File: config.mk
export PLATFORM = ihp-sg13g2
export DESIGN_NAME = maxpool1_layer
export DESIGN_NICKNAME = d
export VERILOG_FILES = /design/src/rtl/maxpool1_layer.sv
export SDC_FILE = /design/constraint.sdc
export NUM_CORES = 1
export LEC_CHECK = 0
export ABC_CLOCK_PERIOD_IN_PS = 3200
export BUFFER_PORTS_ARGS = -buffer_cell sg13g2_buf_2
export CAP_MARGIN = 20
export CORE_MARGIN = 17
export CORE_UTILIZATION = 42
export DETAILED_ROUTE_END_ITERATION = 7
export PLACE_DENSITY = 0.68
export SYNTH_ARGS = -nofsm -noshare
export SYNTH_HDL_FRONTEND = slang
export SYNTH_SLANG_ARGS = --single-unit
export TNS_END_PERCENT = 10
File: constraint.sdc
create_clock -name clk -period 3.2 [get_ports clk]
set_input_delay 0.64 -clock clk [delete_from_list [all_inputs] [get_ports clk]]
set_output_delay 0.64 -clock clk [all_outputs]
set_load 0.02 [all_outputs]
File: src/rtl/maxpool1_layer.sv
// 2x2 stride-2 signed max-pooling over three channels, raster-order input with stalls.
// Optional MAXPOOL1_RELU_EN clamps negative pooled results to zero before registering.
module maxpool1_layer #(
   parameter int IMG_W  = 24,
   parameter int IMG_H  = 24,
   parameter int DATA_W = 12
) (
   input  logic                     clk,
   input  logic                     rst,
   input  logic                     valid_in,
   input  logic signed [DATA_W-1:0] conv_out_1,
   input  logic signed [DATA_W-1:0] conv_out_2,
   input  logic signed [DATA_W-1:0] conv_out_3,
   output logic signed [DATA_W-1:0] max_value_1,
   output logic signed [DATA_W-1:0] max_value_2,
   output logic signed [DATA_W-1:0] max_value_3,
   output logic                     valid_out_pool,
   output logic                     frame_done
);

   localparam int HALF_W = IMG_W / 2;
   localparam int CW     = (IMG_W > 1) ? $clog2(IMG_W) : 1;
   localparam int RW     = (IMG_H > 1) ? $clog2(IMG_H) : 1;
   localparam int BW     = (HALF_W > 1) ? $clog2(HALF_W) : 1;

   function automatic logic signed [DATA_W-1:0] max2(input logic signed [DATA_W-1:0] a,
                                                     input logic signed [DATA_W-1:0] b);
      max2 = (a > b) ? a : b;
   endfunction

   function automatic logic signed [DATA_W-1:0] relu(input logic signed [DATA_W-1:0] v);
`ifdef MAXPOOL1_RELU_EN
      relu = v[DATA_W-1] ? {DATA_W{1'b0}} : v;
`else
      relu = v;
`endif
   endfunction

   logic [CW-1:0]            col_q, col_d;
   logic [RW-1:0]            row_q, row_d;
   logic signed [DATA_W-1:0] hold_q [3];
   logic signed [DATA_W-1:0] hold_d [3];
   logic signed [DATA_W-1:0] max_q  [3];
   logic signed [DATA_W-1:0] max_d  [3];
   logic signed [DATA_W-1:0] pix_s  [3];
   logic signed [DATA_W-1:0] lb_rd_s [3];
   logic signed [DATA_W-1:0] lb_wr_s [3];
   logic signed [DATA_W-1:0] linebuf_q [3][HALF_W];
   logic                     valid_q, valid_d;
   logic                     done_q, done_d;
   logic                     lb_we_s;
   logic [BW-1:0]            lb_idx_s;
   logic                     col_last_s, row_last_s;

   assign pix_s[0] = conv_out_1;
   assign pix_s[1] = conv_out_2;
   assign pix_s[2] = conv_out_3;

   assign col_last_s = (col_q == CW'(IMG_W - 1));
   assign row_last_s = (row_q == RW'(IMG_H - 1));
   assign lb_idx_s   = BW'(col_q >> 1);

   // Next-state: raster counters, per-parity hold/line-buffer/output updates
   always_comb begin
      col_d   = col_q;
      row_d   = row_q;
      hold_d  = hold_q;
      max_d   = max_q;
      valid_d = 1'b0;
      done_d  = 1'b0;
      lb_we_s = 1'b0;
      for (int c = 0; c < 3; c++) begin
         lb_rd_s[c] = linebuf_q[c][lb_idx_s];
         lb_wr_s[c] = max2(hold_q[c], pix_s[c]);
      end
      if (valid_in) begin
         if (col_last_s) begin
            col_d = {CW{1'b0}};
            row_d = row_last_s ? {RW{1'b0}} : row_q + RW'(1);
         end else begin
            col_d = col_q + CW'(1);
         end
         if (!col_q[0]) begin
            hold_d = pix_s;
         end else if (!row_q[0]) begin
            lb_we_s = 1'b1;
         end else begin
            for (int c = 0; c < 3; c++) begin
               max_d[c] = relu(max2(lb_rd_s[c], lb_wr_s[c]));
            end
            valid_d = 1'b1;
            done_d  = row_last_s && col_last_s;
         end
      end else begin
         lb_we_s = 1'b0;
      end
   end

   // State registers with synchronous reset
   always_ff @(posedge clk) begin
      if (rst) begin
         col_q   <= {CW{1'b0}};
         row_q   <= {RW{1'b0}};
         valid_q <= 1'b0;
         done_q  <= 1'b0;
         for (int c = 0; c < 3; c++) begin
            hold_q[c] <= {DATA_W{1'b0}};
            max_q[c]  <= {DATA_W{1'b0}};
         end
      end else begin
         col_q   <= col_d;
         row_q   <= row_d;
         valid_q <= valid_d;
         done_q  <= done_d;
         hold_q  <= hold_d;
         max_q   <= max_d;
      end
   end

   // Half-row buffer: every entry is rewritten on an even row before the odd row reads it
   always_ff @(posedge clk) begin
      if (lb_we_s) begin
         for (int c = 0; c < 3; c++) begin
            linebuf_q[c][lb_idx_s] <= lb_wr_s[c];
         end
      end
   end

   assign max_value_1    = max_q[0];
   assign max_value_2    = max_q[1];
   assign max_value_3    = max_q[2];
   assign valid_out_pool = valid_q;
   assign frame_done     = done_q;

endmodule

==> flow_results.xml, run 1 <==
<?xml version="1.0" encoding="UTF-8"?>
<metrics>
  <group name="outcome">
    <metric name="status" unit="">complete, but fails checks</metric>
    <metric name="violated_checks" unit="">fanout limit</metric>
  </group>
  <group name="floorplan">
    <metric name="nWellTaps" unit="">0</metric>
    <metric name="placeableCoreArea" unit="um^2">114000</metric>
    <metric name="fp.dieW" unit="um">373</metric>
    <metric name="top_level_ports" unit="">77</metric>
    <metric name="start_util" unit="">0.424</metric>
    <metric name="dieHeight" unit="um">373</metric>
    <metric name="placement_row_count" unit="">89</metric>
    <metric name="fp.dieArea" unit="um^2">139000</metric>
  </group>
  <group name="power">
    <metric name="power.total" unit="mW">17.5</metric>
    <metric name="ir_worst_vdd" unit="mV">6.00</metric>
    <metric name="p_leak" unit="nW">3920</metric>
    <metric name="p_per_area" unit="nW/um^2">309</metric>
  </group>
  <group name="logic_synthesis">
    <metric name="postSynthRegisterBits" unit="">516</metric>
    <metric name="synthDistinctLibCells" unit="">40</metric>
    <metric name="synth-seq-area-share" unit="">0.524</metric>
    <metric name="post_synth_instance_area" unit="um^2">48200</metric>
    <metric name="synth.yosys.warnings" unit="">2</metric>
    <metric name="postSynth.topFlopCell" unit="">sg13g2_dfrbpq_1</metric>
    <metric name="post_synth.cell_area_avg" unit="um^2">18.1</metric>
    <metric name="post_synth_inst_count" unit="">2658</metric>
  </group>
  <group name="final_layout">
    <metric name="most-common-layout-cells" unit="">sg13g2_tiehi (516), sg13g2_dfrbpq_1 (515), sg13g2_nand2_1 (389)</metric>
    <metric name="design_area" unit="um^2">56600</metric>
    <metric name="antennaDiodeCount" unit="">0</metric>
    <metric name="finalCoreUtilization" unit="">0.497</metric>
    <metric name="area_growth" unit="%">17.4</metric>
    <metric name="multi_input_comb_area" unit="um^2">19500</metric>
    <metric name="layout_commonest_cell" unit="">sg13g2_tiehi</metric>
    <metric name="finalNonFillerCells" unit="">3353</metric>
    <metric name="layout.area.seq" unit="um^2">25300</metric>
    <metric name="num-fill-cells" unit="">6310</metric>
    <metric name="finish.net_count" unit="">3378</metric>
    <metric name="final_layout_size_suffix_gt1_frac" unit="">0.0766</metric>
  </group>
  <group name="clock_network">
    <metric name="h-tree-depth" unit="">4</metric>
    <metric name="clkTransAtPathRegs" unit="ns">0.02</metric>
    <metric name="ctsLongestPathBuffers" unit="">3</metric>
    <metric name="cts-root-buf" unit="">sg13g2_buf_16</metric>
    <metric name="cts_buffers" unit="">82</metric>
    <metric name="clock-sinks" unit="">516</metric>
    <metric name="post-cts-setup-buffers" unit="">0</metric>
    <metric name="skew_pair_late_insertion_delay" unit="ns">0.33</metric>
    <metric name="tritoncts_clock_tree" unit="">built</metric>
  </group>
  <group name="grt">
    <metric name="grt_max_degree" unit="">17</metric>
    <metric name="wire_length_of_the_first_global_routing_pass" unit="um">137000</metric>
    <metric name="gr-total-overflow" unit="">0</metric>
    <metric name="track_usage" unit="">0.0819</metric>
    <metric name="grt_antenna_before_repair" unit="">0</metric>
    <metric name="grt_pass1_vias" unit="">20000</metric>
  </group>
  <group name="placed_design">
    <metric name="gpl.final_weighted_congestion" unit="">0.440</metric>
    <metric name="port-buffer-count" unit="">76</metric>
    <metric name="pre_cts_ws" unit="ns">0.0724</metric>
    <metric name="cell_area_reported_after_detailed_placement" unit="um^2">52200</metric>
    <metric name="post-dp-hpwl" unit="um">68000</metric>
    <metric name="place.detailed.instances" unit="">3255</metric>
  </group>
  <group name="timing">
    <metric name="achievable-frequency" unit="MHz">344</metric>
    <metric name="timing.max_slew.rel_slack" unit="">0.731</metric>
    <metric name="final.setup.worst_slack" unit="ns">0.289</metric>
    <metric name="min_period_over_period" unit="">0.910</metric>
    <metric name="report.final.hold_viol_count" unit="">0</metric>
    <metric name="hold_ws" unit="ns">0.279</metric>
    <metric name="grt_setup_unrepaired" unit="">no</metric>
    <metric name="finClkSkew" unit="ns">0.00806</metric>
    <metric name="final.min_clock_period" unit="ns">2.91</metric>
    <metric name="setup_tns" unit="ns">0</metric>
    <metric name="setup_violations" unit="">0</metric>
    <metric name="tightest_slew" unit="ns">0.675</metric>
    <metric name="slew_viol_final" unit="">0</metric>
    <metric name="drv_fanout" unit="">1</metric>
  </group>
  <group name="critical_path">
    <metric name="reg2reg_setup_slack" unit="ns">0.29</metric>
    <metric name="required" unit="ns">3.40</metric>
    <metric name="timing.setup.critical_path_class" unit="">register to register</metric>
    <metric name="critical_path.endpoint_type" unit="">register</metric>
    <metric name="critPathMaxStageDelay" unit="ns">0.31</metric>
    <metric name="worst_setup_path_start_kind" unit="">register</metric>
    <metric name="worstReg2RegEnd" unit="">max_value_3[1]</metric>
    <metric name="critical_path.max_fanout" unit="">8</metric>
    <metric name="slowest_library_cell_on_the_worst_path" unit="">sg13g2_dfrbpq_1</metric>
    <metric name="worst-endpoint-arrival" unit="ns">3.11</metric>
    <metric name="r2r_cells" unit="">15</metric>
    <metric name="r2r-start" unit="">col_q[2]</metric>
    <metric name="crit_path_cell_trace" unit="">buf_1 -&gt; buf_1 -&gt; mux4_1 -&gt; a22oi_1 -&gt; nor2_1 -&gt; o21ai_1 -&gt; nand2_1 -&gt; nor4_2 -&gt; nand4_1 -&gt; nor4_2 -&gt; o21ai_1 -&gt; buf_1 -&gt; mux2_1 -&gt; o21ai_1 -&gt; nor2b_1</metric>
  </group>
  <group name="route">
    <metric name="drt-total-wl" unit="um">88300</metric>
    <metric name="vias" unit="">19500</metric>
    <metric name="antenna_violating_nets_post_route" unit="">0</metric>
    <metric name="wl_per_cell" unit="um">26.3</metric>
    <metric name="first_pass_iters" unit="">4</metric>
    <metric name="routed_via_density" unit="">5.82</metric>
    <metric name="drt_first_iter_violations" unit="">917</metric>
    <metric name="post-route-drc-count" unit="">0</metric>
  </group>
  <group name="hold_path">
    <metric name="worstHoldStart" unit="">linebuf_q[0][214]</metric>
    <metric name="min_delay_path_depth" unit="">2</metric>
    <metric name="holdCritPathClass" unit="">register to register</metric>
    <metric name="min_to" unit="">linebuf_q[0][214]</metric>
  </group>
  <group name="flow_run">
    <metric name="drv_cap" unit="">0</metric>
  </group>
</metrics>
synth_stat cells (all sizes together) (6+ instances only):
cell,instances,area [um^2]
dfrbpq,516,25300
nand2,390,2830
buf,326,3160
o21ai,303,2750
a21oi,289,2660
nor2,237,1720
mux4,108,4120
mux2,76,1380
nand2b,64,608
nor2b,64,628
inv,52,283
a22oi,31,336
nand3,24,218
nor3,23,223
xnor2,21,305
a221oi,20,290
xor2,18,261
and2,16,145
nand3b,14,178
nor4,14,218
a21o,13,167
and3,11,140
nand4,10,109
and4,6,87.1
power breakdown:
| part | switching (mW) | internal [mW] |
|---|---|---|
| clock | 2.05 | 4.40 |
| combinational | 0.961 | 0.808 |
| sequential | 0.120 | 9.17 |
| total | 3.13 | 14.4 |
cell families after synthesis:
family          after synthesis  share of synthesized area
buf+inv                     378                     0.0714
mux                         184                      0.114
simple gates                884                      0.150
xor+xnor                     39                     0.0117
flops                       516                      0.524
compound gates              656                      0.129
other cells                   1                   0.000150
routing by layer:
metal   part of all wire  wire [um]  GRT usage
Metal2              0.53      47200      0.200
Metal3              0.45      39500      0.134
Metal4             0.018       1620          0
Metal5                 0          0          0
flip-flops by register name, indices dropped and copies added (netlist names):
| signal | flops |
|---|---|
| valid_out_pool | 1 |
| max_value_2 | 12 |
| row_q | 5 |
| hold_q | 36 |
| linebuf_q | 432 |
| frame_done | 1 |
| col_q | 5 |
| max_value_3 | 12 |
| max_value_1 | 12 |
critical path, delay by kind of cell (launching register included):
kind / cells / cell delay, ns
AND/OR/NAND/NOR: 6 / 0.78
buffers and inverters: 3 / 0.73
AO/OA/AOI/OAI: 4 / 0.58
multiplexers: 2 / 0.38
flip-flops: 1 / 0.31
layout make-up:
class,count,share of cell area
Clock inverter,1,0.000192
Timing Repair Buffer,408,0.0599
Inverter,52,0.00500
Sequential cell,516,0.447
Multi-Input combinational cell,1763,0.344
Clock buffer,97,0.0777
Tie cell,516,0.0662
worst max-delay path by stage:
stage                     slack (ns)             end          start  cells past startpoint
after floorplan                 0.42  max_value_3[9]  conv_out_3[0]                     19
after global placement          0.12  max_value_3[6]  conv_out_3[9]                     17
after detailed placement        0.07  max_value_3[1]  conv_out_3[9]                     16
after CTS                       0.22  max_value_2[8]       col_q[1]                     15
after global routing            0.09  max_value_3[1]       col_q[2]                     15
final                           0.29  max_value_3[1]       col_q[2]                     15
what timing repair did:
| action | in CTS | in global routing |
|---|---|---|
| hold endpoints to repair | 0 | 0 |
| setup endpoints to repair | 0 | 1 |
| resized for setup | 0 | 1 |
| hold buffers | 0 | 0 |
No activity file was read; power rests on OpenSTA's default activity.
==> run 2, diff against run 1 <==
--- a/config.mk
+++ b/config.mk
@@ -5,6 +5,7 @@
 export SDC_FILE = /design/constraint.sdc
 export NUM_CORES = 1
 export LEC_CHECK = 0
+export ABC_AREA = 1
 export ABC_CLOCK_PERIOD_IN_PS = 3200
 export BUFFER_PORTS_ARGS = -buffer_cell sg13g2_buf_2
 export CAP_MARGIN = 20
==> flow_results.xml, run 2 <==
<?xml version="1.0" encoding="UTF-8"?>
<metrics>
  <group name="outcome">
    <metric name="violated_checks" unit="">fanout limit</metric>
    <metric name="status" unit="">complete, but fails checks</metric>
  </group>
  <group name="grt">
    <metric name="gr-total-overflow" unit="">0</metric>
    <metric name="grt_antenna_before_repair" unit="">0</metric>
    <metric name="grt_max_degree" unit="">17</metric>
    <metric name="track_usage" unit="">0.0943</metric>
    <metric name="wire_length_of_the_first_global_routing_pass" unit="um">147000</metric>
    <metric name="grt_pass1_vias" unit="">21400</metric>
  </group>
  <group name="route">
    <metric name="wl_per_cell" unit="um">26.7</metric>
    <metric name="detail_route.wirelength.metal2" unit="um">50300</metric>
    <metric name="drt_first_iter_violations" unit="">1301</metric>
    <metric name="routed_via_density" unit="">5.93</metric>
    <metric name="drt-total-wl" unit="um">96100</metric>
    <metric name="metal4RoutedLength" unit="um">3840</metric>
    <metric name="first_pass_iters" unit="">5</metric>
    <metric name="vias" unit="">21400</metric>
    <metric name="metal3RoutedLength" unit="um">41900</metric>
    <metric name="antenna_violating_nets_post_route" unit="">0</metric>
    <metric name="post-route-drc-count" unit="">0</metric>
  </group>
  <group name="clock_network">
    <metric name="cts-resized-gates" unit="">0</metric>
    <metric name="cts-root-buf" unit="">sg13g2_buf_16</metric>
    <metric name="cts_hold_buffers" unit="">0</metric>
    <metric name="tritoncts_clock_tree" unit="">built</metric>
    <metric name="h-tree-depth" unit="">4</metric>
    <metric name="cts_buffers" unit="">82</metric>
    <metric name="skew_pair_late_insertion_delay" unit="ns">0.34</metric>
    <metric name="clkTransAtPathRegs" unit="ns">0.02</metric>
    <metric name="post-cts-setup-buffers" unit="">0</metric>
    <metric name="ctsLongestPathBuffers" unit="">3</metric>
    <metric name="clock-sinks" unit="">516</metric>
  </group>
  <group name="power">
    <metric name="p_leak" unit="nW">3550</metric>
    <metric name="p_per_area" unit="nW/um^2">319</metric>
    <metric name="ir_worst_vdd" unit="mV">5.91</metric>
    <metric name="power.total" unit="mW">17.4</metric>
  </group>
  <group name="critical_path">
    <metric name="path_common_cell" unit="">sg13g2_buf_1</metric>
    <metric name="worst-endpoint-arrival" unit="ns">3.03</metric>
    <metric name="critPathMaxStageDelay" unit="ns">0.51</metric>
    <metric name="crit_path_cell_trace" unit="">nand2_1 -&gt; inv_2 -&gt; buf_1 -&gt; buf_1 -&gt; buf_1 -&gt; a22oi_1 -&gt; a21oi_1 -&gt; nor3_1 -&gt; nand2_1 -&gt; o21ai_1 -&gt; nor2_1 -&gt; nor2b_1 -&gt; a21oi_2 -&gt; nand2_2 -&gt; buf_4 -&gt; nand2_2 -&gt; nand3_1 -&gt; a21oi_2</metric>
    <metric name="timing.setup.critical_path_class" unit="">register to register</metric>
    <metric name="slowest_library_cell_on_the_worst_path" unit="">sg13g2_nor3_1</metric>
    <metric name="worst_setup_path_start_kind" unit="">register</metric>
    <metric name="reg2reg_setup_slack" unit="ns">0.38</metric>
    <metric name="r2r_cells" unit="">18</metric>
    <metric name="worst_path_dominant_cell_family" unit="">simple AND/OR/NAND/NOR gates</metric>
    <metric name="critical_path.endpoint_type" unit="">register</metric>
    <metric name="crit_buf_inv" unit="">5</metric>
    <metric name="critical_path.max_fanout" unit="">8</metric>
    <metric name="required" unit="ns">3.41</metric>
    <metric name="crit_path_cell_count" unit="">18</metric>
  </group>
  <group name="final_layout">
    <metric name="finalCoreUtilization" unit="">0.509</metric>
    <metric name="antennaDiodeCount" unit="">0</metric>
    <metric name="layout_commonest_cell" unit="">sg13g2_nand2_1</metric>
    <metric name="most-common-layout-cells" unit="">sg13g2_nand2_1 (581), sg13g2_dfrbpq_1 (516), sg13g2_tiehi (516)</metric>
    <metric name="area_growth" unit="%">19.3</metric>
    <metric name="largest_register_ff_count" unit="">432</metric>
    <metric name="final_layout_size_suffix_gt1_frac" unit="">0.0850</metric>
    <metric name="finish.net_count" unit="">3622</metric>
    <metric name="max_flop_register" unit="">linebuf_q</metric>
    <metric name="design_area" unit="um^2">54400</metric>
    <metric name="reg.largest.list" unit="">linebuf_q x432, hold_q x36</metric>
  </group>
  <group name="hold_path">
    <metric name="min_delay_path_depth" unit="">2</metric>
    <metric name="holdCritPathClass" unit="">register to register</metric>
  </group>
  <group name="floorplan">
    <metric name="placement_row_count" unit="">86</metric>
    <metric name="start_util" unit="">0.426</metric>
    <metric name="nWellTaps" unit="">0</metric>
    <metric name="fp.dieW" unit="um">363</metric>
    <metric name="placeableCoreArea" unit="um^2">107000</metric>
    <metric name="top_level_ports" unit="">77</metric>
    <metric name="dieHeight" unit="um">363</metric>
    <metric name="fp.dieArea" unit="um^2">132000</metric>
  </group>
  <group name="timing">
    <metric name="grt_setup_unrepaired" unit="">no</metric>
    <metric name="setup_tns" unit="ns">0</metric>
    <metric name="drv_fanout" unit="">1</metric>
    <metric name="setup_violations" unit="">0</metric>
    <metric name="slew_viol_final" unit="">0</metric>
    <metric name="timing.max_slew.rel_slack" unit="">0.750</metric>
    <metric name="min_period_over_period" unit="">0.880</metric>
    <metric name="achievable-frequency" unit="MHz">355</metric>
    <metric name="tightest_slew" unit="ns">0.627</metric>
    <metric name="report.final.hold_viol_count" unit="">0</metric>
    <metric name="final.min_clock_period" unit="ns">2.82</metric>
    <metric name="final.setup.worst_slack" unit="ns">0.383</metric>
    <metric name="finClkSkew" unit="ns">0.0163</metric>
  </group>
  <group name="logic_synthesis">
    <metric name="postSynthRegisterBits" unit="">516</metric>
    <metric name="synth.most_common_cell" unit="">sg13g2_nand2_1</metric>
    <metric name="synth_largest_type_area_fraction" unit="">0.555</metric>
    <metric name="post_synth.cell_area_avg" unit="um^2">16.2</metric>
    <metric name="synthDistinctLibCells" unit="">35</metric>
    <metric name="synth_commonest_cells" unit="">sg13g2_nand2_1 (581), sg13g2_dfrbpq_1 (516), sg13g2_o21ai_1 (474), sg13g2_a21oi_1 (229), sg13g2_a22oi_1 (229)</metric>
    <metric name="postSynth.topFlopCell" unit="">sg13g2_dfrbpq_1</metric>
    <metric name="post_synth_instance_area" unit="um^2">45600</metric>
    <metric name="netlist_top_cells_area" unit="">sg13g2_dfrbpq_1 (55%), sg13g2_o21ai_1 (9.4%), sg13g2_nand2_1 (9.3%), sg13g2_a22oi_1 (5.5%), sg13g2_a21oi_1 (4.6%)</metric>
    <metric name="synth-seq-area-share" unit="">0.555</metric>
    <metric name="post_synth_inst_count" unit="">2815</metric>
    <metric name="post-synth-top-area-cell" unit="">sg13g2_dfrbpq_1</metric>
    <metric name="synth.yosys.warnings" unit="">2</metric>
  </group>
  <group name="placed_design">
    <metric name="post-dp-hpwl" unit="um">74000</metric>
    <metric name="port-buffer-count" unit="">76</metric>
    <metric name="cell_area_reported_after_detailed_placement" unit="um^2">50000</metric>
    <metric name="pre_cts_ws" unit="ns">0.227</metric>
    <metric name="gpl.final_weighted_congestion" unit="">0.444</metric>
  </group>
  <group name="flow_run">
    <metric name="drv_cap" unit="">0</metric>
  </group>
</metrics>
[run 2: cell types whose count changed after synthesis, sizes merged, moves of 71 or more]
cell	delta
a22oi	+198
inv	+71
mux2	-76
mux4	-108
nand2	+247
nand3	+85
nor2	-143
o21ai	+171
[run 2: report_power, final]
part,total (mW),switching [mW],internal (mW)
logic,1.59,1.10,0.493
registers,9.28,0.120,9.16
clock network,6.50,2.08,4.42
[run 2: final timing paths]
path	start	endpoint
setup / recovery	col_q[2]	max_value_3[10]
hold / removal	linebuf_q[0][267]	linebuf_q[0][267]
setup reg to reg	col_q[2]	max_value_3[10]
hold reg to reg	linebuf_q[0][267]	linebuf_q[0][267]
[run 2: per-layer routing]
layer   GRT usage  share of wire  vias to the layer above
Metal3      0.149           0.44                      487
Metal2      0.234           0.52                     9834
Metal1          -              -                    11000
Metal4    0.00226          0.040                        0
Metal5          0              0                        -
[run 2: area by class of cell]
type / count / area, um^2
Fill cell: 6111 / 52500
Clock inverter: 1 / 5.44
Sequential cell: 516 / 25300
Timing Repair Buffer: 451 / 3510
Tie cell: 516 / 3740
Clock buffer: 98 / 4420
Multi-Input combinational cell: 1893 / 16700
Inverter: 123 / 720
[run 2: kinds of logic after synthesis]
group / share of synthesized area
other cells: 0.000159
xor+xnor: 0.00350
compound gates: 0.197
buf+inv: 0.0787
flops: 0.555
simple gates: 0.166
[run 2: stage by stage]
stage	instances	hold WS, ns
6_report	3598	0.287
5_1_grt	3598	0.296
4_1_cts	3598	0.289
3_5_place_dp	3499	0.281
3_3_place_gp	3499	0.277
2_1_floorplan	3330	0.268
[run 2: worst register-to-register path, delay by kind of cell, from the launching register on]
kind	cells	stage delay, ns
AND/OR/NAND/NOR	8	1.23
buffers and inverters	5	0.75
AO/OA/AOI/OAI	5	0.50
flip-flops	1	0.20
==> run 3, diff against run 2 <==
--- a/config.mk
+++ b/config.mk
@@ -10,9 +10,9 @@
 export BUFFER_PORTS_ARGS = -buffer_cell sg13g2_buf_2
 export CAP_MARGIN = 20
 export CORE_MARGIN = 17
-export CORE_UTILIZATION = 42
+export CORE_UTILIZATION = 35
 export DETAILED_ROUTE_END_ITERATION = 7
-export PLACE_DENSITY = 0.68
+export PLACE_DENSITY = 0.6
 export SYNTH_ARGS = -nofsm -noshare
 export SYNTH_HDL_FRONTEND = slang
 export SYNTH_SLANG_ARGS = --single-unit
==> flow_results.xml, run 3 (synthesis gave the netlist of run 2 again) <==
<?xml version="1.0" encoding="UTF-8"?>
<metrics>
  <group name="outcome">
    <metric name="status" unit="">complete, but fails checks</metric>
    <metric name="violated_checks" unit="">fanout limit</metric>
  </group>
  <group name="grt">
    <metric name="grt_max_degree" unit="">17</metric>
    <metric name="grt_pass1_vias" unit="">21600</metric>
    <metric name="gr-total-overflow" unit="">0</metric>
    <metric name="track_usage" unit="">0.0828</metric>
    <metric name="wire_length_of_the_first_global_routing_pass" unit="um">152000</metric>
    <metric name="grt_antenna_before_repair" unit="">0</metric>
  </group>
  <group name="clock_network">
    <metric name="clkTransAtPathRegs" unit="ns">0.02</metric>
    <metric name="ctsLongestPathBuffers" unit="">3</metric>
    <metric name="clock-sinks" unit="">516</metric>
    <metric name="cts-resized-gates" unit="">0</metric>
    <metric name="h-tree-depth" unit="">4</metric>
    <metric name="cts_hold_buffers" unit="">0</metric>
    <metric name="tritoncts_clock_tree" unit="">built</metric>
    <metric name="cts_buffers" unit="">82</metric>
    <metric name="skew_pair_late_insertion_delay" unit="ns">0.33</metric>
    <metric name="cts-root-buf" unit="">sg13g2_buf_16</metric>
    <metric name="post-cts-setup-buffers" unit="">0</metric>
  </group>
  <group name="floorplan">
    <metric name="start_util" unit="">0.356</metric>
    <metric name="placeableCoreArea" unit="um^2">128000</metric>
    <metric name="dieHeight" unit="um">395</metric>
    <metric name="placement_row_count" unit="">94</metric>
    <metric name="fp.dieArea" unit="um^2">156000</metric>
    <metric name="nWellTaps" unit="">0</metric>
    <metric name="top_level_ports" unit="">77</metric>
    <metric name="fp.dieW" unit="um">395</metric>
  </group>
  <group name="power">
    <metric name="p_per_area" unit="nW/um^2">320</metric>
    <metric name="ir_worst_vdd" unit="mV">17.7</metric>
    <metric name="p_leak" unit="nW">4870</metric>
  </group>
  <group name="critical_path">
    <metric name="worstReg2RegEnd" unit="">max_value_2[7]</metric>
    <metric name="worst-endpoint-arrival" unit="ns">2.98</metric>
    <metric name="worst_setup_path_start_kind" unit="">register</metric>
    <metric name="r2r_cells" unit="">19</metric>
    <metric name="required" unit="ns">3.40</metric>
    <metric name="slowest_library_cell_on_the_worst_path" unit="">sg13g2_nor2_1</metric>
    <metric name="critical_path.max_fanout" unit="">8</metric>
    <metric name="critical_path.endpoint_type" unit="">register</metric>
    <metric name="path_common_cell" unit="">sg13g2_buf_1</metric>
    <metric name="timing.setup.critical_path_class" unit="">register to register</metric>
    <metric name="r2r-start" unit="">col_q[1]</metric>
    <metric name="crit_path_cell_trace" unit="">inv_1 -&gt; nor2_1 -&gt; buf_8 -&gt; buf_1 -&gt; buf_1 -&gt; a22oi_1 -&gt; a21oi_1 -&gt; nor3_1 -&gt; inv_1 -&gt; nor2_1 -&gt; nor3_2 -&gt; nand2_1 -&gt; nor3_1 -&gt; a21oi_2 -&gt; nand2_2 -&gt; buf_1 -&gt; nand2_1 -&gt; nand3_1 -&gt; a21oi_1</metric>
    <metric name="reg2reg_setup_slack" unit="ns">0.42</metric>
    <metric name="critPathMaxStageDelay" unit="ns">0.30</metric>
  </group>
  <group name="route">
    <metric name="first_pass_iters" unit="">5</metric>
    <metric name="routed_via_density" unit="">5.92</metric>
    <metric name="drt-total-wl" unit="um">100000</metric>
    <metric name="antenna_violating_nets_post_route" unit="">0</metric>
    <metric name="detail_route.wirelength.metal2" unit="um">49800</metric>
    <metric name="drt_first_iter_violations" unit="">1147</metric>
    <metric name="post-route-drc-count" unit="">0</metric>
    <metric name="vias" unit="">21200</metric>
    <metric name="metal4RoutedLength" unit="um">2600</metric>
    <metric name="metal3RoutedLength" unit="um">47800</metric>
    <metric name="wl_per_cell" unit="um">28.0</metric>
  </group>
  <group name="hold_path">
    <metric name="worstHoldStart" unit="">linebuf_q[0][33]</metric>
    <metric name="holdCritPathClass" unit="">register to register</metric>
    <metric name="min_to" unit="">linebuf_q[0][33]</metric>
    <metric name="min_delay_path_depth" unit="">2</metric>
  </group>
  <group name="final_layout">
    <metric name="layout_commonest_cell" unit="">sg13g2_nand2_1</metric>
    <metric name="antennaDiodeCount" unit="">0</metric>
    <metric name="reg.largest.list" unit="">linebuf_q x432, hold_q x36</metric>
    <metric name="finalNonFillerCells" unit="">3582</metric>
    <metric name="final_layout_size_suffix_gt1_frac" unit="">0.0857</metric>
    <metric name="max_flop_register" unit="">linebuf_q</metric>
    <metric name="finalCoreUtilization" unit="">0.424</metric>
    <metric name="most-common-layout-cells" unit="">sg13g2_nand2_1 (581), sg13g2_dfrbpq_1 (516), sg13g2_tiehi (516)</metric>
    <metric name="area_growth" unit="%">19.1</metric>
    <metric name="largest_register_ff_count" unit="">432</metric>
    <metric name="design_area" unit="um^2">54300</metric>
    <metric name="finish.net_count" unit="">3607</metric>
  </group>
  <group name="placed_design">
    <metric name="gpl.final_weighted_congestion" unit="">0.449</metric>
    <metric name="cell_area_reported_after_detailed_placement" unit="um^2">49900</metric>
    <metric name="pre_cts_ws" unit="ns">0.144</metric>
    <metric name="post-dp-hpwl" unit="um">77500</metric>
    <metric name="place.detailed.instances" unit="">3484</metric>
    <metric name="port-buffer-count" unit="">76</metric>
  </group>
  <group name="timing">
    <metric name="achievable-frequency" unit="MHz">360</metric>
    <metric name="final.setup.worst_slack" unit="ns">0.420</metric>
    <metric name="grt_setup_unrepaired" unit="">no</metric>
    <metric name="setup_violations" unit="">0</metric>
    <metric name="drv_fanout" unit="">1</metric>
    <metric name="finClkSkew" unit="ns">0.0117</metric>
    <metric name="timing.max_slew.rel_slack" unit="">0.696</metric>
    <metric name="min_period_over_period" unit="">0.869</metric>
    <metric name="final.min_clock_period" unit="ns">2.78</metric>
    <metric name="report.final.hold_viol_count" unit="">0</metric>
    <metric name="setup_tns" unit="ns">0</metric>
    <metric name="slew_viol_final" unit="">0</metric>
    <metric name="tightest_slew" unit="ns">0.761</metric>
  </group>
  <group name="flow_run">
    <metric name="drv_cap" unit="">0</metric>
  </group>
</metrics>
## run 3: cell types whose count changed in the layout (fill, tap and decap cells not counted), sizes merged
| cell | before | now |
|---|---|---|
| buf | 549 | 533 |
## run 3: how the worst max path moves through the flow
stage	to	start	cells after the start
2_1_floorplan	max_value_3[4]	conv_out_3[4]	31
3_3_place_gp	max_value_2[7]	conv_out_2[2]	23
3_5_place_dp	max_value_1[5]	conv_out_1[10]	21
4_1_cts	max_value_2[8]	col_q[2]	17
5_1_grt	max_value_2[7]	col_q[1]	23
6_report	max_value_2[7]	col_q[1]	19
## run 3: layout make-up
class	instances	area, um^2
clock inverter	1	10.9
multi-input combinational	1893	16700
inverter	123	720
timing repair buffer	436	3430
fill	7800	73800
clock buffer	97	4400
tie	516	3740
sequential	516	25300
## run 3: power breakdown
group / switching (mW) / internal [mW]
registers: 0.121 / 9.16
logic: 1.10 / 0.489
clock network: 2.09 / 4.40
total: 3.31 / 14.0
## run 3: worst max-delay path, delay by kind of cell (launching register included)
| kind | cells | cell delay [ns] |
|---|---|---|
| AO/OA/AOI/OAI | 4 | 0.46 |
| AND/OR/NAND/NOR | 9 | 1.07 |
| flip-flops | 1 | 0.21 |
| buffers and inverters | 6 | 0.91 |
## run 3: per-layer routing
metal   global-route usage  up-vias  share of wire
Metal4            0.000402        2          0.026
Metal2               0.188     9791           0.50
Metal3               0.146      383           0.48
Metal1                   -    11000              -
Metal5                   0        -        0.00015
## run 3: metrics by stage
stage / power [mW] / hold WS (ns)
floorplan: 10.6 / 0.268
global placement: 10.9 / 0.277
detailed placement: 10.9 / 0.281
CTS: 17.4 / 0.287
global route: 17.9 / 0.298
finish: 17.4 / 0.286
